This run uses the ASAP7 PDK with modified .lib files. The gates' delay, capacitance and power values were changed, so the results differ from those of the original ASAP7. The other PDK files (.lef, .gds, wire RC) are unchanged.

File: src/rtl/if_fetch_queue.sv
// Fetch stage: issues PC-driven imem requests, buffers {pc, instr} for decode; 1-cycle ack-to-id latency.
// Backpressure: requests stop when the queue would fill; hold_pc stalls the PC until a fetch is accepted.
module if_fetch_queue #(
  parameter int ADDR_W = 32,
  parameter int DATA_W = 32,
  parameter int DEPTH  = 4
) (
  input  logic              clk,
  input  logic              rst,
  input  logic [ADDR_W-1:0] pc_in,
  output logic              hold_pc,
  input  logic              flush,
  output logic              imem_req,
  output logic [ADDR_W-1:0] imem_addr,
  input  logic              imem_ack,
  input  logic [DATA_W-1:0] imem_rdata,
  output logic              id_valid,
  input  logic              id_ready,
  output logic [DATA_W-1:0] id_instr,
  output logic [ADDR_W-1:0] id_pc
);

  localparam int PTR_W = $clog2(DEPTH);
  localparam int CNT_W = $clog2(DEPTH + 1);

  typedef enum logic [1:0] {IDLE, REQ, DROP} state_t;

  state_t            state, state_next;
  logic [ADDR_W-1:0] addr_q, addr_next;
  logic              req_q;
  logic [CNT_W-1:0]  count, count_next;
  logic [PTR_W-1:0]  rd_ptr, wr_ptr;
  logic [ADDR_W-1:0] pc_mem    [DEPTH];
  logic [DATA_W-1:0] instr_mem [DEPTH];
  logic              push, pop, has_space;

  assign push       = (state == REQ) && imem_ack && !flush;
  assign pop        = id_valid && id_ready && !flush;
  assign count_next = count + CNT_W'(push) - CNT_W'(pop);
  assign has_space  = count_next < CNT_W'(DEPTH);

  assign hold_pc   = !push;
  assign imem_req  = req_q;
  assign imem_addr = addr_q;
  assign id_valid  = (count != '0);
  assign id_instr  = instr_mem[rd_ptr];
  assign id_pc     = pc_mem[rd_ptr];

  always_comb begin
    state_next = state;
    addr_next  = addr_q;
    case (state)
      IDLE: begin
        if (!flush && has_space) begin
          state_next = REQ;
          addr_next  = pc_in;
        end
      end
      REQ: begin
        // A redirect with the ack still pending must wait out the stale response.
        if (flush) begin
          state_next = imem_ack ? IDLE : DROP;
        end else if (imem_ack) begin
          if (has_space) begin
            addr_next = addr_q + ADDR_W'(1);
          end else begin
            state_next = IDLE;
          end
        end
      end
      DROP: begin
        if (imem_ack) begin
          state_next = IDLE;
        end
      end
      default: state_next = IDLE;
    endcase
  end

  always_ff @(posedge clk or posedge rst) begin
    if (rst) begin
      state  <= IDLE;
      addr_q <= '0;
      req_q  <= 1'b0;
      count  <= '0;
      rd_ptr <= '0;
      wr_ptr <= '0;
    end else begin
      state  <= state_next;
      addr_q <= addr_next;
      req_q  <= (state_next != IDLE);
      if (flush) begin
        count  <= '0;
        rd_ptr <= '0;
        wr_ptr <= '0;
      end else begin
        count <= count_next;
        if (push) wr_ptr <= wr_ptr + PTR_W'(1);
        if (pop)  rd_ptr <= rd_ptr + PTR_W'(1);
      end
    end
  end

  // Entry storage needs no reset: id_valid qualifies the head.
  always_ff @(posedge clk) begin
    if (push) begin
      pc_mem[wr_ptr]    <= addr_q;
      instr_mem[wr_ptr] <= imem_rdata;
    end
  end

  always @(posedge clk) begin
    if (!rst && push) begin
      assert (count != CNT_W'(DEPTH));
    end
  end

endmodule

File: config.mk
export PLATFORM = asap7
export DESIGN_NAME = if_fetch_queue
export DESIGN_NICKNAME = d
export VERILOG_FILES = /design/src/rtl/if_fetch_queue.sv
export SDC_FILE = /design/constraint.sdc
export NUM_CORES = 1
export LEC_CHECK = 0
export BUFFER_PORTS_ARGS = -buffer_cell BUFx4_ASAP7_75t_R
export CORE_ASPECT_RATIO = 0.8
export CORE_UTILIZATION = 56
export CORNER = TC
export CTS_BUF_LIST = BUFx16f_ASAP7_75t_R
export DETAILED_ROUTE_END_ITERATION = 7
export GPL_ROUTABILITY_DRIVEN = 1
export PLACE_DENSITY = 0.74
export REMOVE_ABC_BUFFERS = 1
export SLEW_MARGIN = 20
export SYNTH_ARGS = -nofsm -noshare
export SYNTH_HDL_FRONTEND = slang
export SYNTH_SLANG_ARGS = --single-unit
export TC_NLDM_LIB_FILES = /design/modified/asap7sc7p5t_AO_RVT_TT_nldm_211120.lib /design/modified/asap7sc7p5t_INVBUF_RVT_TT_nldm_220122.lib /design/modified/asap7sc7p5t_OA_RVT_TT_nldm_211120.lib /design/modified/asap7sc7p5t_SIMPLE_RVT_TT_nldm_211120.lib /design/modified/asap7sc7p5t_SEQ_RVT_TT_nldm_220123.lib
File: constraint.sdc
# times in ps, capacitances in fF
create_clock -name clk -period 890 [get_ports clk]
set_clock_uncertainty 10 [all_clocks]
set_input_delay 44.5 -clock clk [delete_from_list [all_inputs] [get_ports clk]]
set_output_delay 44.5 -clock clk [all_outputs]
set_load 0.5 [all_outputs]
File: asap7_excerpts/config.mk
# Excerpt of asap7/config.mk
# The design's config.mk overrides what is set with ?=.
export DONT_USE_CELLS          = *x1p*_ASAP7* *xp*_ASAP7*
export DONT_USE_CELLS          += SDF* ICG*
export IO_PLACER_H             ?= M4
export IO_PLACER_V             ?= M5
export PLACE_DENSITY ?= 0.60
export MIN_ROUTING_LAYER       ?= M2
export MIN_CLK_ROUTING_LAYER   ?= M4
export MAX_ROUTING_LAYER       ?= M7
File: asap7_excerpts/tech.lef
# Excerpt of asap7/lef/asap7_tech_1x_201209.lef
LAYER M2
  TYPE ROUTING ;
  DIRECTION HORIZONTAL ;
  WIDTH 0.018 ;
  PITCH 0.045 0.036 ;
END M2
LAYER M3
  TYPE ROUTING ;
  DIRECTION VERTICAL ;
  PITCH 0.036 ;
  WIDTH 0.018 ;
END M3
LAYER M4
  TYPE ROUTING ;
  DIRECTION HORIZONTAL ;
  PITCH 0.048 ;
  WIDTH 0.024 ;
END M4
LAYER M5
  TYPE ROUTING ;
  DIRECTION VERTICAL ;
  PITCH 0.048 ;
  WIDTH 0.024 ;
END M5
LAYER M6
  TYPE ROUTING ;
  DIRECTION HORIZONTAL ;
  PITCH 0.064 ;
  WIDTH 0.032 ;
END M6
LAYER M7
  TYPE ROUTING ;
  DIRECTION VERTICAL ;
  PITCH 0.064 ;
  WIDTH 0.032 ;
  TYPE ROUTING ;
  DIRECTION VERTICAL ;
END M7
# Excerpt of asap7/lef/asap7sc7p5t_28_R_1x_220121a.lef
SITE asap7sc7p5t
  CLASS CORE ;
  SIZE 0.054 BY 0.270 ;
END asap7sc7p5t
File: asap7_excerpts/setRC.tcl
# Excerpt of asap7/setRC.tcl
# kohm/um and fF/um, for estimates until the routed wires are extracted.
set_layer_rc -layer M2 -resistance 4.62311E-02 -capacitance 1.84542E-01
set_layer_rc -layer M3 -resistance 3.63251E-02 -capacitance 1.53955E-01
set_layer_rc -layer M4 -resistance 2.03083E-02 -capacitance 1.89434E-01
set_layer_rc -layer M5 -resistance 1.93005E-02 -capacitance 1.71593E-01
set_layer_rc -layer M6 -resistance 1.18619E-02 -capacitance 1.76146E-01
set_layer_rc -layer M7 -resistance 1.25311E-02 -capacitance 1.47030E-01
set_wire_rc -signal -resistance 3.23151E-02 -capacitance 1.73323E-01
set_wire_rc -clock -resistance 5.13971E-02 -capacitance 1.44549E-01
File: asap7_excerpts/modified/cells.lib
/* Modified .lib (not the original ASAP7 values) */
/* An excerpt, not the whole library; the values are the modified ones that the flow read. It holds,
   for a selection of cell families, the type with the most total area after synthesis of run 1.
   Some cells of the worst setup path after layout of run 1 are included. Delay tables are given for
   some arcs of that path, cut to the rows and columns near its slews and loads. Where several
   tables fit an arc's edges, the slowest sets its delay; tables that set no delay on this path are
   left out. Further tables are examples, with their first few index points only. All files have the
   units and conditions of the first. Other cells, attributes and tables are omitted. */
/* /design/modified/asap7sc7p5t_AO_RVT_TT_nldm_211120.lib (modified) */
library (asap7sc7p5t_AO_RVT_TT_nldm_211120) {
  delay_model : table_lookup;
  capacitive_load_unit (1,ff);
  leakage_power_unit : "1pW";
  time_unit : "1ps";
  voltage_unit : "1V";
  input_threshold_pct_fall : 50;
  input_threshold_pct_rise : 50;
  nom_voltage : 0.7;
  output_threshold_pct_fall : 50;
  output_threshold_pct_rise : 50;
  slew_lower_threshold_pct_fall : 10;
  slew_lower_threshold_pct_rise : 10;
  slew_upper_threshold_pct_fall : 90;
  slew_upper_threshold_pct_rise : 90;
  lu_table_template (delay_template_7x7_x1) {
    variable_1 : input_net_transition;
    variable_2 : total_output_net_capacitance;
  }
  power_lut_template (power_template_7x7_x1) {
    variable_1 : input_transition_time;
    variable_2 : total_output_net_capacitance;
  }
  cell (AO21x1_ASAP7_75t_R) {
    area : 0.08748;
    leakage_power () {
      value : 256.013;
    }
    pin (Y) {
      direction : output;
      function : "(A1 * A2) + (B)";
      timing () {
        related_pin : "B";
        timing_sense : positive_unate;
        timing_type : combinational;
        when : "(!A1 * A2)";
        cell_fall (delay_template_7x7_x1) {
          index_1 ("10, 20");
          index_2 ("0.72, 1.44");
          values ( \
            "11.691, 13.3082", \
            "13.0472, 14.6538" \
          );
        }
      }
      internal_power () {
        related_pin : "B";
        when : "(!A1 * !A2)";
        rise_power (power_template_7x7_x1) {
          index_1 ("5, 10");
          index_2 ("0.72, 1.44, 2.88");
          values ( \
            "0.0950077, 0.0988184, 0.101938", \
            "0.0910973, 0.0946928, 0.0979273" \
          );
        }
      }
    }
    pin (A1) {
      direction : input;
      capacitance : 0.706152;
    }
    pin (A2) {
      direction : input;
      capacitance : 0.723925;
    }
    pin (B) {
      direction : input;
      capacitance : 0.724836;
    }
  }
}
/* /design/modified/asap7sc7p5t_INVBUF_RVT_TT_nldm_220122.lib (modified) */
library (asap7sc7p5t_INVBUF_RVT_TT_nldm_211120) {
  lu_table_template (delay_template_7x7_x1) {
    variable_1 : input_net_transition;
    variable_2 : total_output_net_capacitance;
  }
  cell (BUFx10_ASAP7_75t_R) {
    area : 0.20412;
    pin (Y) {
      direction : output;
      function : "A";
      timing () {
        related_pin : "A";
        timing_sense : positive_unate;
        timing_type : combinational;
        cell_fall (delay_template_7x7_x1) {
          index_1 ("80, 160, 320");
          index_2 ("5.76, 11.52, 23.04");
          values ( \
            "25.9892, 27.8774, 30.868", \
            "34.4961, 36.5808, 39.8202", \
            "45.9869, 48.354, 51.987" \
          );
        }
      }
    }
    pin (A) {
      direction : input;
      capacitance : 1.1828;
    }
  }
  cell (BUFx24_ASAP7_75t_R) {
    area : 0.4374;
    pin (Y) {
      direction : output;
      function : "A";
      timing () {
        related_pin : "A";
        timing_sense : positive_unate;
        timing_type : combinational;
        cell_fall (delay_template_7x7_x1) {
          index_1 ("5, 10, 20, 40, 80, 160");
          index_2 ("46.08, 92.16, 184.32, 368.64");
          values ( \
            "19.0249, 24.2254, 33.8266, 52.4884", \
            "20.0967, 25.2747, 34.9089, 53.5507", \
            "22.1848, 27.3919, 36.9908, 55.6605", \
            "26.4292, 31.6431, 41.2091, 59.8572", \
            "33.2476, 38.5262, 48.1988, 66.8699", \
            "42.9035, 48.4124, 58.2314, 76.908" \
          );
        }
      }
    }
    pin (A) {
      direction : input;
      capacitance : 2.30325;
    }
  }
  cell (BUFx2_ASAP7_75t_R) {
    area : 0.0729;
    leakage_power () {
      value : 193.725;
    }
    pin (Y) {
      direction : output;
      function : "A";
    }
    pin (A) {
      direction : input;
      capacitance : 0.523593;
    }
  }
  cell (BUFx4_ASAP7_75t_R) {
    area : 0.10206;
    pin (Y) {
      direction : output;
      function : "A";
      timing () {
        related_pin : "A";
        timing_sense : positive_unate;
        timing_type : combinational;
        cell_fall (delay_template_7x7_x1) {
          index_1 ("5, 10");
          index_2 ("2.88, 5.76, 11.52");
          values ( \
            "15.2159, 17.3308, 20.7751", \
            "16.1786, 18.2812, 21.726" \
          );
        }
      }
    }
    pin (A) {
      direction : input;
      capacitance : 0.527976;
    }
  }
  cell (INVx1_ASAP7_75t_R) {
    area : 0.04374;
    leakage_power () {
      value : 70.0876;
    }
    pin (Y) {
      direction : output;
      function : "!A";
      timing () {
        related_pin : "A";
        timing_sense : negative_unate;
        timing_type : combinational;
        cell_rise (delay_template_7x7_x1) {
          index_1 ("5, 10, 20");
          index_2 ("0.72, 1.44, 2.88");
          values ( \
            "3.868, 5.5111, 8.72228", \
            "4.87164, 6.5049, 9.69522", \
            "6.49219, 8.55042, 11.8522" \
          );
        }
      }
    }
    pin (A) {
      direction : input;
      capacitance : 0.557935;
    }
  }
}
/* /design/modified/asap7sc7p5t_OA_RVT_TT_nldm_211120.lib (modified) */
library (asap7sc7p5t_OA_RVT_TT_nldm_211120) {
  lu_table_template (delay_template_7x7_x1) {
    variable_1 : input_net_transition;
    variable_2 : total_output_net_capacitance;
  }
  cell (OA211x2_ASAP7_75t_R) {
    area : 0.11664;
    pin (Y) {
      direction : output;
      function : "(A1 * B * C) + (A2 * B * C)";
      timing () {
        related_pin : "A1";
        timing_sense : positive_unate;
        timing_type : combinational;
        cell_fall (delay_template_7x7_x1) {
          index_1 ("160, 320");
          index_2 ("1.44, 2.88");
          values ( \
            "51.7197, 55.4596", \
            "67.2811, 71.4003" \
          );
        }
      }
    }
    pin (A1) {
      direction : input;
      capacitance : 0.409997;
    }
    pin (A2) {
      direction : input;
      capacitance : 0.434203;
    }
    pin (B) {
      direction : input;
      capacitance : 0.330802;
    }
    pin (C) {
      direction : input;
      capacitance : 0.339741;
    }
  }
  cell (OA21x2_ASAP7_75t_R) {
    area : 0.10206;
    leakage_power () {
      value : 227.612;
    }
    pin (Y) {
      direction : output;
      function : "(A1 * B) + (A2 * B)";
    }
    pin (A1) {
      direction : input;
      capacitance : 0.465935;
    }
    pin (A2) {
      direction : input;
      capacitance : 0.491308;
    }
    pin (B) {
      direction : input;
      capacitance : 0.481029;
    }
  }
}
/* /design/modified/asap7sc7p5t_SIMPLE_RVT_TT_nldm_211120.lib (modified) */
library (asap7sc7p5t_SIMPLE_RVT_TT_nldm_211120) {
  lu_table_template (delay_template_7x7_x1) {
    variable_1 : input_net_transition;
    variable_2 : total_output_net_capacitance;
  }
  power_lut_template (power_template_7x7_x1) {
    variable_1 : input_transition_time;
    variable_2 : total_output_net_capacitance;
  }
  cell (AND2x2_ASAP7_75t_R) {
    area : 0.08748;
    leakage_power () {
      value : 217.19;
    }
    pin (Y) {
      direction : output;
      function : "(A * B)";
      timing () {
        related_pin : "A";
        timing_sense : positive_unate;
        timing_type : combinational;
        cell_rise (delay_template_7x7_x1) {
          index_1 ("5, 10");
          index_2 ("1.44, 2.88, 5.76");
          values ( \
            "10.7919, 12.7819, 16.2394", \
            "11.4646, 13.4486, 16.9194" \
          );
        }
      }
    }
    pin (A) {
      direction : input;
      capacitance : 0.449493;
    }
    pin (B) {
      direction : input;
      capacitance : 0.489479;
    }
  }
  cell (FAx1_ASAP7_75t_R) {
    area : 0.20412;
    leakage_power () {
      value : 320.405;
    }
    pin (CON) {
      direction : output;
      function : "(!A * !B) + (!A * !CI) + (!B * !CI)";
      timing () {
        related_pin : "A";
        timing_sense : negative_unate;
        timing_type : combinational;
        cell_rise (delay_template_7x7_x1) {
          index_1 ("5, 10, 20");
          index_2 ("0.72, 1.44");
          values ( \
            "15.7377, 20.3543", \
            "17.0486, 21.7093", \
            "19.3943, 24.0491" \
          );
        }
      }
    }
    pin (SN) {
      direction : output;
      function : "(A * B * !CI) + (A * !B * CI) + (!A * B * CI) + (!A * !B * !CI)";
    }
    pin (A) {
      direction : input;
      capacitance : 1.79042;
    }
    pin (B) {
      direction : input;
      capacitance : 1.95678;
    }
    pin (CI) {
      direction : input;
      capacitance : 1.46457;
    }
  }
  cell (NAND2x1_ASAP7_75t_R) {
    area : 0.08748;
    leakage_power () {
      value : 192.507;
    }
    pin (Y) {
      direction : output;
      function : "(!A) + (!B)";
      timing () {
        related_pin : "A";
        timing_sense : negative_unate;
        timing_type : combinational;
        cell_rise (delay_template_7x7_x1) {
          index_1 ("5, 10, 20");
          index_2 ("0.72, 1.44, 2.88");
          values ( \
            "5.91495, 7.60454, 10.9", \
            "6.89272, 8.63778, 11.9222", \
            "8.9779, 10.6901, 14.0152" \
          );
        }
      }
      internal_power () {
        related_pin : "B";
        rise_power (power_template_7x7_x1) {
          index_1 ("5, 10, 20");
          index_2 ("0.72, 1.44");
          values ( \
            "0.263697, 0.274187", \
            "0.253323, 0.261542", \
            "0.243061, 0.249314" \
          );
        }
      }
    }
    pin (A) {
      direction : input;
      capacitance : 1.03969;
    }
    pin (B) {
      direction : input;
      capacitance : 1.03985;
    }
  }
  cell (NOR2x1_ASAP7_75t_R) {
    area : 0.08748;
    leakage_power () {
      value : 152.637;
    }
    pin (Y) {
      direction : output;
      function : "(!A * !B)";
      timing () {
        related_pin : "A";
        timing_sense : negative_unate;
        timing_type : combinational;
        cell_rise (delay_template_7x7_x1) {
          index_1 ("5, 10");
          index_2 ("0.72, 1.44");
          values ( \
            "5.31779, 6.92535", \
            "6.17932, 7.79957" \
          );
        }
      }
    }
    pin (A) {
      direction : input;
      capacitance : 1.13154;
    }
    pin (B) {
      direction : input;
      capacitance : 1.14941;
    }
  }
  cell (OR2x2_ASAP7_75t_R) {
    area : 0.08748;
    leakage_power () {
      value : 273.339;
    }
    pin (Y) {
      direction : output;
      function : "(A) + (B)";
      timing () {
        related_pin : "A";
        timing_sense : positive_unate;
        timing_type : combinational;
        cell_rise (delay_template_7x7_x1) {
          index_1 ("5, 10");
          index_2 ("1.44, 2.88");
          values ( \
            "11.401, 13.4798", \
            "12.488, 14.5767" \
          );
        }
      }
    }
    pin (A) {
      direction : input;
      capacitance : 0.516851;
    }
    pin (B) {
      direction : input;
      capacitance : 0.531179;
    }
  }
  cell (TIEHIx1_ASAP7_75t_R) {
    area : 0.04374;
    leakage_power () {
      value : 0.990821;
    }
    pin (H) {
      direction : output;
      function : "1";
    }
  }
  cell (XNOR2x2_ASAP7_75t_R) {
    area : 0.16038;
    leakage_power () {
      value : 354.805;
    }
    pin (Y) {
      direction : output;
      function : "(A * B) + (!A * !B)";
      timing () {
        related_pin : "A";
        timing_sense : positive_unate;
        timing_type : combinational;
        when : "B";
        cell_rise (delay_template_7x7_x1) {
          index_1 ("5, 10");
          index_2 ("1.44, 2.88");
          values ( \
            "12.7361, 14.8855", \
            "13.4077, 15.5568" \
          );
        }
      }
    }
    pin (A) {
      direction : input;
      capacitance : 1.0991;
    }
    pin (B) {
      direction : input;
      capacitance : 1.06259;
    }
  }
}
/* /design/modified/asap7sc7p5t_SEQ_RVT_TT_nldm_220123.lib (modified) */
library (asap7sc7p5t_SEQ_RVT_TT_nldm_220123) {
  lu_table_template (delay_template_7x7) {
    variable_1 : input_net_transition;
    variable_2 : total_output_net_capacitance;
  }
  power_lut_template (passive_power_template_7x1) {
    variable_1 : input_transition_time;
  }
  cell (DFFASRHQNx1_ASAP7_75t_R) {
    area : 0.37908;
    pin (QN) {
      direction : output;
      function : "IQN";
      timing () {
        related_pin : "CLK";
        timing_sense : non_unate;
        timing_type : rising_edge;
        cell_fall (delay_template_7x7) {
          index_1 ("10, 20");
          index_2 ("5.76, 11.52, 23.04");
          values ( \
            "68.3708, 86.315, 118.497", \
            "71.1623, 89.108, 121.29" \
          );
        }
      }
    }
    pin (CLK) {
      direction : input;
      capacitance : 0.523076;
    }
    pin (D) {
      direction : input;
      capacitance : 0.634697;
    }
    pin (RESETN) {
      direction : input;
      capacitance : 0.835963;
    }
    pin (SETN) {
      direction : input;
      capacitance : 1.21978;
    }
    ff (IQN,IQNN) {
      clear : "!SETN";
      clocked_on : "CLK";
      next_state : "!D";
      preset : "!RESETN";
    }
  }
  cell (DFFHQNx1_ASAP7_75t_R) {
    area : 0.2916;
    leakage_power () {
      value : 383.661;
    }
    pin (QN) {
      direction : output;
      function : "IQN";
    }
    pin (CLK) {
      direction : input;
      capacitance : 0.536452;
      internal_power () {
        when : "(!D * !QN)";
        fall_power (passive_power_template_7x1) {
          index_1 ("5, 10, 20");
          values ( \
            "0.539407, 0.536181, 0.530636" \
          );
        }
      }
    }
    pin (D) {
      direction : input;
      capacitance : 0.631469;
    }
    ff (IQN,IQNN) {
      clocked_on : "CLK";
      next_state : "!D";
    }
  }
}
# results with the modified .lib
; Word level (Yosys, flattened, before mapping)
; Memories as Yosys holds them, arrays and structs flattened.
; Index checks and enable logic that the tools add are counted.
; W data, S select, Z words.
[classes]
addsub = 5
mul = 0
div_mod_pow = 0
magnitude_cmp = 1
n_eq_ne = 6
shifts = 0
n_mux = 19
n_bitwise = 0
reduce_logical = 14
[ops]
columns = cell, count
row1 = $mux W32, 4
row2 = $pmux W32 S2, 1
row3 = $add A32 B1 Y32 const B, 1
row4 = $mux W2, 10
row5 = $ne A2 B2 Y1 const B, 4
row6 = $reduce_bool A2 Y1, 4
row7 = $pmux W2 S3, 1
row8 = $logic_and A1 B1 Y1, 5
row9 = $reduce_and A5 Y1, 1
row10 = $add A2 B1 Y2 const B, 2
row11 = $add A3 B1 Y3, 1
row12 = $lt A3 B3 Y1 const B, 1
row13 = $mux W3, 1
row14 = $reduce_bool A3 Y1, 1
row15 = $sub A3 B1 Y3, 1
row16 = $eq A2 B1 Y1 const B, 1
row17 = $eq A2 B2 Y1 const B, 1
row18 = $logic_not A1 Y1, 2
row19 = $logic_not A2 Y1, 1
row20 = $mux W1, 2
[word_totals]
regBits = 42
latchBits = 0
ram_bits = 256
mem_bits_ro = 0
inputBits = 69
out_inout_bits = 99
wordCells = 53
n_memories = 2
[mem_list]
columns = name, depth, width, rd, rd_ports_with_merged_regs, write_ports, line
row1 = instr_mem, 4, 32, 1, 0, 1, 34  ; logic [DATA_W-1:0] instr_mem [DEPTH];
row2 = pc_mem, 4, 32, 1, 0, 1, 33  ; logic [ADDR_W-1:0] pc_mem [DEPTH];

; Longest topological paths before layout
; Gate-level depths: netlist of run 1.
[depth]
word_depth = 11
ltp_mapped = 15
depth_no_buf = 11

; Least setup slack after synthesis of run 1
; No wires, ideal clock.
[synth_path]
kind = flip-flop to flip-flop
start = register state[1]
end = register addr_q[28], in the netlist imem_addr[28]
setup_time_ps = 15.2
arrival_ps = 266.8
t_required_ps = 864.8
setup_slack_ps = 598.0
path_stages_with_launch = 15
n_path_buf = 4
period_less_slack_ps = 292.0
path_cell_list = DFFASRHQNx1 -> BUFx2 -> INVx1 -> OR3x1 -> BUFx2 -> XOR2x2 -> OR3x1 -> FAx1 -> XNOR2x2 -> XNOR2x2 -> NAND2x1 -> BUFx2 -> BUFx2 -> OA21x2 -> AO21x1
[synth_between]
elab_chain_len = 9
word_cells_on_any_way = 15
classes_between = 2 x add/sub / 1 x order compare / 5 x eq/ne / 1 x mux / 6 x reduce/logical
[synth_lines]
columns = element, line
row1 = start: declaration, 28  ; state_t state, state_next;
row2 = start signal: assignment, 89  ; state <= state_next;
row3 = $eq A2 B1 Y1, "37, 52"
row4 = $logic_and A1 B1 Y1 (2 in a row), 37  ; assign push = (state == REQ) && imem_ack && !flush;
row5 = $add A3 B1 Y3, 39  ; assign count_next = count + CNT_W'(push) - CNT_W'(pop);
row6 = $sub A3 B1 Y3, 39
row7 = $lt A3 B3 Y1, 40  ; assign has_space = count_next < CNT_W'(DEPTH);
row8 = $logic_and A1 B1 Y1, 54  ; if (!flush && has_space) begin
row9 = $ne A2 B2 Y1 (no line), -
row10 = $reduce_and A5 Y1 (no line), -
row11 = end signal: assignment, 90  ; addr_q <= addr_next;
row12 = end: declaration, 29  ; logic [ADDR_W-1:0] addr_q, addr_next;
; Several ways; a longest one is shown, not always the timed one.
; A chain may end at the register's enable or synchronous reset.

; Worst setup path in the final report of run 1
[layout_path]
start = register rd_ptr[0]
end = output id_pc[17]
[layout_between]
elab_chain_len = 1
[layout_lines]
columns = element, line
row1 = start: declaration, 32  ; logic [PTR_W-1:0] rd_ptr, wr_ptr;
row2 = start signal: assignment, 99  ; if (pop) rd_ptr <= rd_ptr + PTR_W'(1);
row3 = $mem_v2 Z4 W32, -
row4 = end: declaration, 20  ; output logic [ADDR_W-1:0] id_pc
; Every way passes these cells.

; Cells and area after synthesis of run 1, for the excerpt's cell types
[synth_cell_usage]
columns = cell, count, area_um2
row1 = DFFHQNx1, 256, 74.650
row2 = AO21x1, 260, 22.745
row3 = NAND2x1, 198, 17.321
row4 = DFFASRHQNx1, 42, 15.921
row5 = OA21x2, 143, 14.595
row6 = NOR2x1, 111, 9.710
row7 = BUFx2, 117, 8.529
row8 = OA211x2, 72, 8.398
row9 = INVx1, 145, 6.342
row10 = AND2x2, 69, 6.036
row11 = OR2x2, 37, 3.237
row12 = XNOR2x2, 5, 0.802
row13 = FAx1, 1, 0.204
row14 = TIEHIx1, 1, 0.044
row15 = types not in the excerpt (16), 143, 15.557
row16 = all cells, 1600, 204.091

; Slew, load and delay along the final worst setup path of run 1
; Loads are pin plus wire capacitance. Wire resistance can move a delay away from a plain table lookup.
[layout_path_start]
kind = flip-flop to output port
launch_clock_arrival_ps = 39.4
[layout_path_arcs]
columns = cell, arc, edge_in_out, input_wire_delay_ps, input_transition_ps, fanout, load_fF, cell_delay_ps
row1 = DFFASRHQNx1, CLK->QN, rise->fall, 0.0, 10.1, 20, 16.79, 96.1
row2 = BUFx10, A->Y, fall->fall, 1.9, 116.6, 1, 2.39, 28.7
row3 = BUFx24, A->Y, fall->fall, 0.2, 7.9, 95, 87.93, 16.3
row4 = BUFx24, A->Y, fall->fall, 23.7, 78.2, 112, 99.41, 30.1
row5 = OA211x2, A1->Y, fall->fall, 63.6, 200.4, 1, 0.83, 54.0
row6 = AO21x1, B->Y, fall->fall, 0.1, 15.9, 1, 1.02, 13.1
row7 = BUFx4, A->Y, fall->fall, 0.1, 7.6, 1, 0.72, 14.1
[layout_capture]
arrival_ps = 381.5
t_required_ps = 835.5
setup_slack_ps = 454.0

# results with the modified .lib
==> results of run 1 <==
## final cells by class
type                       count  area [µm²]
clock buffer                  19        6.09
clock inverter                13        1.24
fill                        1939         129
inverter                     147        6.46
multi-input combinational   1031        97.8
sequential                   298        90.6
tap                          124        3.62
tie                           42        1.84
timing repair buffer         179        19.2
## metrics by stage
stage               instances  setup WS, ps
floorplan                1518         -7.75
global placement         1817           518
detailed placement       1817           515
CTS                      1849           501
global route             1853           468
finish                   1853           454
## per-layer routing
layer	track usage (%)	share of wire, %
M2	27.9	42
M3	20.3	46
M4	2.22	8.7
M5	2.51	3.7
M6	0	0
M7	0	0
## Yosys cell counts (all sizes together)
cell,instances
INV,147
XNOR2,6
AO21,260
DFFHQN,256
XOR2,1
OR2,37
BUF,123
AO22,13
AO32,19
NAND3,1
TIEHI,1
NAND2,198
AOI21,7
DFFASRHQN,42
OAI21,35
NOR3,1
AND3,16
OR5,1
OA21,143
FA,1
NOR2,111
OA211,72
AND2,69
AND5,1
OR3,20
OR4,19
## power groups by stage
stage,registers [mW],logic (mW),clock network (mW)
after floorplan,0.752,0.627,0
after global placement,0.733,0.845,0
after detailed placement,0.735,0.851,0
after CTS,0.727,0.854,0.310
after global routing,0.734,0.900,0.321
final,0.726,0.858,0.307
## cell families after synthesis
kind of cell | share of synthesized area, %
simple gates | 20.6
xor+xnor | 0.557
fa+ha+maj | 0.100
flops | 44.4
other cells | 0.0214
compound gates | 26.7
buf+inv | 7.66
## worst max-delay path: cells and delay by family (launching register included)
family,cells,cell delay (ps)
compound gates,2,67
buf+inv,4,89
flops,1,96
## flip-flops by register name (all words and copies together) (netlist names)
signal,flops
instr_mem,128
pc_mem,128
imem_addr,32
count,3
rd_ptr,2
state,2
wr_ptr,2
imem_req,1
## worst min path at each step
stage / from / end / slack [ps] / cells past startpoint
global placement: pc_mem[1][20] / pc_mem[1][20] / 40 / 2
finish: pc_in[3] / imem_addr[3] / 5 / 3
CTS: pc_in[3] / imem_addr[3] / 5 / 3
detailed placement: imem_addr[3] / imem_addr[3] / 39 / 1
floorplan: flush / count[0] / 30 / 1
global route: pc_in[3] / imem_addr[3] / 4 / 3
==> run summary, run 1 <==
Max stage delay on crit path - 96 ps
cells on worst reg2reg path - 11
Post-DP Area - 218 µm²
DRT iter0 DRCs - 304
I/O pin count - 168
Max H-tree Level - 1
CTS root buf - BUFx16f
hold buffer count at CTS - 0
Hold Slack - 4.57 ps
WL M2 - 1.69 mm
Final Instance Area - 227 µm²
vias per std cell - 7.62
outcome - complete, no violations
Routed M4 length - 351 µm
clock sinks - 298
Die Y - 19.1 µm
wire per inst - 2.18 µm
initial core utilization - 57.3%
final hold violation count - 0
Detailed Routing Iterations Pass 1 - 4
DIE WIDTH - 23.3 µm
Net Sw Power - 0.615 mW
Pint - 1.28 mW
Post-CTS Resized - 0
pin count of the biggest net entering global routing - 207
worst min-delay path class - in -> reg
Core Box Area - 356 µm²
commonest non-fill, non-tap cells in the layout - AO21x1, DFFHQNx1, NAND2x1
Max Fclk - 2290 MHz
worst-path cell chain - BUFx10 > BUFx24 > BUFx24 > OA211x2 > AO21x1 > BUFx4
Setup CP Type - reg -> out
share of cells above drive strength 1 - 31.1%
Synth Register Bits - 298
endpoints failing setup - 0
CTS clock-pin slew for the worst setup and hold paths - 13 ps
switch share - 32.5%
first-pass GRT wire length - 6.35 mm
final wirelength - 4.03 mm
num rows - 62
Setup TNS Final - 0 ps
period utilization - 49.0%
Synth top area share - 36.6%
vias in the first global route - 12,500
Relative slew margins - 28.2%
power density cells - 8330 nW/µm²
Tot Pwr - 1.89 mW
DR WL M3 - 1.84 mm
HPWL after DPL - 2.49 mm
post-layout min period - 436 ps
synth top area cells - DFFHQNx1, AO21x1, NAND2x1
Mapped Cells - 1,600
Total Die Area - 445 µm²
most frequent cell on the critical path - BUFx24
Leak Pwr - 326 nW
Setup crit start - rd_ptr[0]
Max FO, Critical Path - 112
worst-skew pair later-pin latency - 42 ps
CP Launch Type - flop
DRC Markers - 0
Reg-to-Reg End - imem_addr[30]
Finished Core Util - 63.7%
Crit path required time - 836 ps
Avg Inst Size Synth - 0.128 µm²
most common cell after layout, fill and taps aside - AO21x1
CTS max path bufs - 3
GR Overflow Total - 0
Post-CTS Setup Bufs - 0
Routability Congestion - 0.564
CTS tree - done
Final ANT Viol Nets - 0
Slew Viols, Final - 0
register area share after synthesis - 44.4%
Clock power frac - 16.2%
critical path data arrival time - 382 ps
Warnings, synthesis - 1
Worst VDD drop - 4.32 mV
slowest CP cell - DFFASRHQNx1
CP endpoint - id_pc[17]
Total Nets Final - 1,787
Ant. Diodes - 0
combinational power share - 45.4%
Setup crit end kind - output port
CTS buffer count - 18
port buffer count - 167
via count - 14,100
worst reg2reg startpoint - state[1]
Max-cap violations - 0
worst-margin pin slew - 230 ps
Global Route Usage Sum - 10.8%
synthesis-to-layout area growth - 11.2%
Netlist cell types - 30
sequential fraction of design power - 38.4%
mapped cell area - 204 µm²
unrepaired setup endpoints after global routing - no
post-synth top area cell - DFFHQNx1
reg2reg setup slack - 507 ps
No activity file was read; power rests on OpenSTA's default activity.
==> inputs of run 2 (changes only) <==
Settings changed: CORE_UTILIZATION 56 to 54, PLACE_DENSITY 0.74 to 0.75.
Clock period 890 ps to 370 ps, I/O delays scaled along.
# results with the modified .lib
==> run 2 against run 1 <==
Against the previous run: clock power is 140% higher; register-to-register slack worse by 470 ps; critical path depth is 5 higher; global-route usage is 0.087 points higher; combinational power is 150% higher; total power is 140% higher; hold slack worse by 2.9 ps; wire length is 3.9% higher; via count is 4.9% higher; sequential power is 140% higher.
==> run summary, run 2 (synthesis results as in run 1) <==
unrepaired setup endpoints after global routing - no
power density cells - 19,300 nW/µm² (+130%)
Die Y - 19.4 µm (+1.6%)
Relative slew margins - 16.0% (-12 points)
worst reg2reg startpoint - state[0]
Worst VDD drop - 8.44 mV (+96%)
final wirelength - 4.19 mm (+3.9%)
port buffer count - 167 (unchanged)
share of cells above drive strength 1 - 36.8% (+5.7 points)
Tot Pwr - 4.58 mW (+140%)
Setup TNS Final - 0 ps (unchanged)
CTS tree - done
clock sinks - 298 (unchanged)
commonest non-fill, non-tap cells in the layout - AO21x1, DFFHQNx1, NAND2x1
first-pass GRT wire length - 6.69 mm (+5.4%)
Max-cap violations - 0 (unchanged)
Max Fclk - 2990 MHz
CP Launch Type - flop
WL M2 - 1.70 mm (+0.59%)
Post-CTS Setup Bufs - 0 (unchanged)
Detailed Routing Iterations Pass 1 - 4 (unchanged)
combinational power share - 46.1% (+0.7 points)
Total Die Area - 460 µm² (+3.4%)
switch share - 32.5% (about the same)
I/O pin count - 168 (unchanged)
Setup CP Type - reg -> reg
num rows - 64 (+3.2%)
worst min-delay path class - in -> reg
Clock power frac - 15.9% (-0.3 points)
Ant. Diodes - 0 (unchanged)
synthesis-to-layout area growth - 16.5%
Routed M4 length - 354 µm (+0.85%)
Crit path required time - 383 ps (-453 ps)
sequential fraction of design power - 38.1% (-0.3 points)
period utilization - 90.4%
reg2reg setup slack - 36 ps (-471 ps)
initial core utilization - 54.4% (-2.9 points)
fill count - 1,994 (+2.8%)
post-layout min period - 334 ps
CTS clock-pin slew for the worst setup and hold paths - 13 ps (about the same)
DIE WIDTH - 23.7 µm (+1.7%)
Slew Viols, Final - 0 (unchanged)
DRC Markers - 0 (unchanged)
worst-skew pair later-pin latency - 42 ps (about the same)
via count - 14,800 (+4.9%)
WHS Path Cells - 4 (+1)
pin count of the biggest net entering global routing - 98 (-53%)
CTS root buf - BUFx16f
Core Box Area - 375 µm² (+5.3%)
Max H-tree Level - 1 (unchanged)
CTS max path bufs - 3 (unchanged)
CP endpoint - imem_addr[12]
Leak Pwr - 341 nW (+4.6%)
endpoints failing setup - 0 (unchanged)
Max FO, Critical Path - 32 (-71%)
hold buffer count at CTS - 143 (+143)
DRT iter0 DRCs - 301 (-0.99%)
Total Nets Final - 1,945 (+8.8%)
CTS buffer count - 18 (unchanged)
Pint - 3.09 mW (+140%)
DR WL M3 - 2.00 mm (+8.5%)
Reg-to-Reg End - imem_addr[12]
Global Route Usage Sum - 10.9% (+0.087 points)
Setup crit end kind - flop
Setup crit start - state[0]
Net Sw Power - 1.49 mW (+140%)
Post-CTS Resized - 0 (unchanged)
most common cell after layout, fill and taps aside - AO21x1
cells on worst reg2reg path - 11 (unchanged)
HPWL after DPL - 2.64 mm (+5.9%)
vias per std cell - 7.35 (-3.5%)
critical path data arrival time - 347 ps (-34 ps)
Routability Congestion - 0.554 (-1.8%)
final hold violation count - 0 (unchanged)
worst-margin pin slew - 269 ps (+38.9 ps)
wire per inst - 2.08 µm (-4.5%)
GR Overflow Total - 0 (unchanged)
vias in the first global route - 13,600 (+8.3%)
outcome - complete, no violations
Final ANT Viol Nets - 0 (unchanged)
==> run 2: changes by cell type in the layout (fill, tap and decap cells not counted), moves of 2 or more <==
| cell | change |
|---|---|
| BUFx2 | +148 |
| BUFx6f | +4 |
| BUFx3 | +9 |
| BUFx24 | -2 |
==> run 2: stage by stage <==
step | setup slack [ps] | area, µm² | util, % | cells | hold slack (ps)
2_1_floorplan | -513 | 197 | - | 1518 | 4.00
3_3_place_gp | 51.1 | 220 | 58.5 | 1833 | 23.7
3_5_place_dp | 45.6 | 220 | 58.5 | 1833 | 24.2
4_1_cts | 40.0 | 237 | 63.2 | 2008 | 0.0377
5_1_grt | 29.3 | 238 | 63.4 | 2015 | 0.222
6_report | 35.5 | 238 | 63.4 | 2015 | 1.68
==> run 2: worst min path at each step <==
stage                                   to  slack, ps            from
after floorplan                  rd_ptr[1]          4           flush
after global placement            count[0]         24           flush
after detailed placement      imem_addr[3]         24        pc_in[3]
after CTS                 instr_mem[0][20]       0.04  imem_rdata[20]
after global routing          imem_addr[1]        0.2        pc_in[1]
final                     instr_mem[3][13]          2  imem_rdata[13]
==> run 2: final cells by class <==
class / instances / area (µm²) / share of cell area, %
Clock inverter: 13 / 0.875 / 0.368
Timing Repair Buffer: 337 / 30.3 / 12.7
Inverter: 147 / 6.46 / 2.72
Multi-Input combinational cell: 1031 / 97.8 / 41.2
Tie cell: 42 / 1.84 / 0.773
Clock buffer: 19 / 6.09 / 2.56
Sequential cell: 298 / 90.6 / 38.1
Tap cell: 128 / 3.73 / 1.57
==> run 2: layer usage <==
layer	up-vias	share of wire [%]	global-route usage [%]
M3	787	48	21.4
M6	0	0	0
M2	8075	41	27.4
M7	-	0	0
M4	144	8.4	1.97
M1	5798	-	-
M5	0	3.2	2.24
==> run 2: power groups by stage <==
| stage | Combinational (mW) | Clock [mW] | Sequential [mW] |
|---|---|---|---|
| after CTS | 2.11 | 0.734 | 1.74 |
| after detailed placement | 2.06 | 0 | 1.76 |
| final | 2.11 | 0.726 | 1.74 |
| after floorplan | 1.44 | 0 | 1.79 |
| after global placement | 2.05 | 0 | 1.76 |
| after global routing | 2.21 | 0.758 | 1.76 |
==> run 2: critical path: stages (launching register included) <==
cell	delay [ps]
DFFASRHQNx1	62
OR3x1	36
XOR2x2	21
OR3x1	20
FAx1	20
XNOR2x2	23
XNOR2x2	28
NAND2x1	9
BUFx6f	18
OR4x1	23
OA211x2	31
AOI21x1	7
==> inputs of run 3 (changes only) <==
Settings changed: PLACE_DENSITY 0.75 to 0.79.
# results with the modified .lib
==> run 3 against run 2 <==
Against the previous run: count of clock-buffer cells in the layout is the same; cell count grew 0.50%; hold slack lost 1.6 ps; sequential share of layout area shrank 0.12 points; fmax shrank 0.82%; first-iteration DRC count grew 33%; global-route usage grew 0.18 points; via count grew 1.3%; clock power grew 1%; final area grew 0.31%; critical endpoint is now imem_addr[30]; largest cell class unchanged; wire length grew 2.3%.
==> run summary, run 3 (synthesis results as in run 1) <==
Leak Pwr - 343 nW (+0.58%)
Max FO, Critical Path - 14 (-56%)
CTS tree - done
via count - 15,000 (+1.3%)
pin count of the biggest net entering global routing - 77 (-21%)
Relative slew margins - 27.0% (+11 points)
Crit path required time - 386 ps (+4 ps)
Hold Startpoint - imem_rdata[25]
cells on worst reg2reg path - 11 (unchanged)
CTS max path bufs - 3 (unchanged)
wire per inst - 2.12 µm (+1.8%)
commonest non-fill, non-tap cells in the layout - AO21x1, DFFHQNx1, NAND2x1
Ant. Diodes - 0 (unchanged)
WL M2 - 1.67 mm (-2.1%)
port buffer count - 167 (unchanged)
worst min-delay path class - in -> reg
HPWL after DPL - 2.71 mm (+3.0%)
WHS Path Cells - 4 (unchanged)
Post-DP Area - 220 µm² (+0.25%)
Finished Layout Cells - 2,025 (+0.50%)
Total Nets Final - 1,955 (+0.51%)
synthesis-to-layout area growth - 16.8%
Final ANT Viol Nets - 0 (unchanged)
Max H-tree Level - 1 (unchanged)
Routed M4 length - 440 µm (+24%)
Max Fclk - 2970 MHz (-0.82%)
period utilization - 91.1% (+0.75 points)
CTS clock-pin slew for the worst setup and hold paths - 15 ps (+2 ps)
first-pass GRT wire length - 6.81 mm (+1.8%)
Tot Pwr - 4.60 mW (+0.50%)
Max-cap violations - 0 (unchanged)
Setup crit end kind - flop
worst reg2reg startpoint - state[0]
CTS buffer count - 18 (unchanged)
share of cells above drive strength 1 - 37.2% (+0.39 points)
worst-margin pin slew - 234 ps (-35.0 ps)
num rows - 64 (unchanged)
I/O pin count - 168 (unchanged)
outcome - complete, no violations
Setup TNS Final - 0 ps (unchanged)
Reg-to-Reg End - imem_addr[30]
Post-CTS Setup Bufs - 0 (unchanged)
fill count - 1,872 (-6.1%)
CTS root buf - BUFx16f
DIE WIDTH - 23.7 µm (unchanged)
CP Launch Type - flop
Worst VDD drop - 8.84 mV (+4.7%)
final wirelength - 4.29 mm (+2.3%)
unrepaired setup endpoints after global routing - no
Setup CP Type - reg -> reg
clock sinks - 298 (unchanged)
Hold Slack - 0.0668 ps (-1.61 ps)
vias per std cell - 7.41 (+0.84%)
final hold violation count - 0 (unchanged)
Core Box Area - 375 µm² (unchanged)
Routability Congestion - 0.553 (-0.11%)
post-layout min period - 337 ps (+2.77 ps)
DRC Markers - 0 (unchanged)
Global Route Usage Sum - 11.0% (+0.18 points)
DP Cell Count - 1,838 (+0.27%)
Die Y - 19.4 µm (unchanged)
reg2reg setup slack - 33 ps (-3 ps)
GR Overflow Total - 0 (unchanged)
Total Die Area - 460 µm² (unchanged)
Slew Viols, Final - 0 (unchanged)
Detailed Routing Iterations Pass 1 - 4 (unchanged)
power density cells - 19,300 nW/µm² (+0.19%)
endpoints failing setup - 0 (unchanged)
initial core utilization - 54.4% (unchanged)
CP endpoint - imem_addr[30]
worst-skew pair later-pin latency - 43 ps (about the same)
Setup crit start - state[0]
most common cell after layout, fill and taps aside - AO21x1
critical path data arrival time - 354 ps (+6 ps)
Final Instance Area - 238 µm² (+0.31%)
vias in the first global route - 13,800 (+1.9%)
DR WL M3 - 2.05 mm (+2.6%)
DRT iter0 DRCs - 399 (+33%)
## run 3: changes by cell type in the layout (fill, tap and decap cells not counted), sizes merged
| cell | change |
|---|---|
| BUF | +10 |
## run 3: where the power goes
group          switching, mW  total (mW)  internal [mW]
registers              0.277        1.74           1.47
logic                  0.856        2.12           1.27
clock network          0.371       0.734          0.363
total                   1.50        4.60           3.10
## run 3: worst min path at each step
stage	end	slack, ps
3_3_place_gp	imem_addr[3]	23
3_5_place_dp	imem_addr[3]	24
2_1_floorplan	rd_ptr[1]	4
4_1_cts	instr_mem[0][28]	0.07
5_1_grt	instr_mem[1][20]	0.2
6_report	instr_mem[0][25]	0.07
## run 3: critical path: stages, from the launching register on
cell,delay (ps)
DFFASRHQNx1,61
OR3x1,36
XOR2x2,22
OR3x1,20
FAx1,20
XNOR2x2,23
XNOR2x2,25
NAND2x1,28
BUFx3,22
OR3x1,12
OA21x2,17
OA21x2,18
## run 3: area by class of cell
| cell class | count | area, µm² | area share, % |
|---|---|---|---|
| clock buffers | 19 | 6.09 | 2.56 |
| clock inverters | 13 | 0.948 | 0.397 |
| inverters | 147 | 6.46 | 2.71 |
| multi-input cells | 1031 | 97.8 | 41.0 |
| flip-flops and latches | 298 | 90.6 | 38.0 |
| well taps | 128 | 3.73 | 1.57 |
| tie cells | 42 | 1.84 | 0.770 |
| repair buffers | 347 | 30.9 | 13.0 |
## run 3: timing repair
item / in CTS / in global routing
endpoints found under the hold margin: 164 / 6
gates resized for setup: 0 / 0
hold buffers: 152 / 3
## run 3: metrics by stage
step | worst slack [ps] | utilization [%]
6_report | 32.8 | 63.6
5_1_grt | 24.5 | 63.6
4_1_cts | 36.2 | 63.5
3_5_place_dp | 39.7 | 58.7
3_3_place_gp | 45.1 | 58.7
2_1_floorplan | -513 | -
## run 3: metal layers
layer / GRT usage, % / vias to the layer above
M7: 0 / -
M5: 2.16 / 2
M3: 21.9 / 936
M1: - / 5818
M4: 2.25 / 145
M2: 27.5 / 8102
M6: 0 / 0
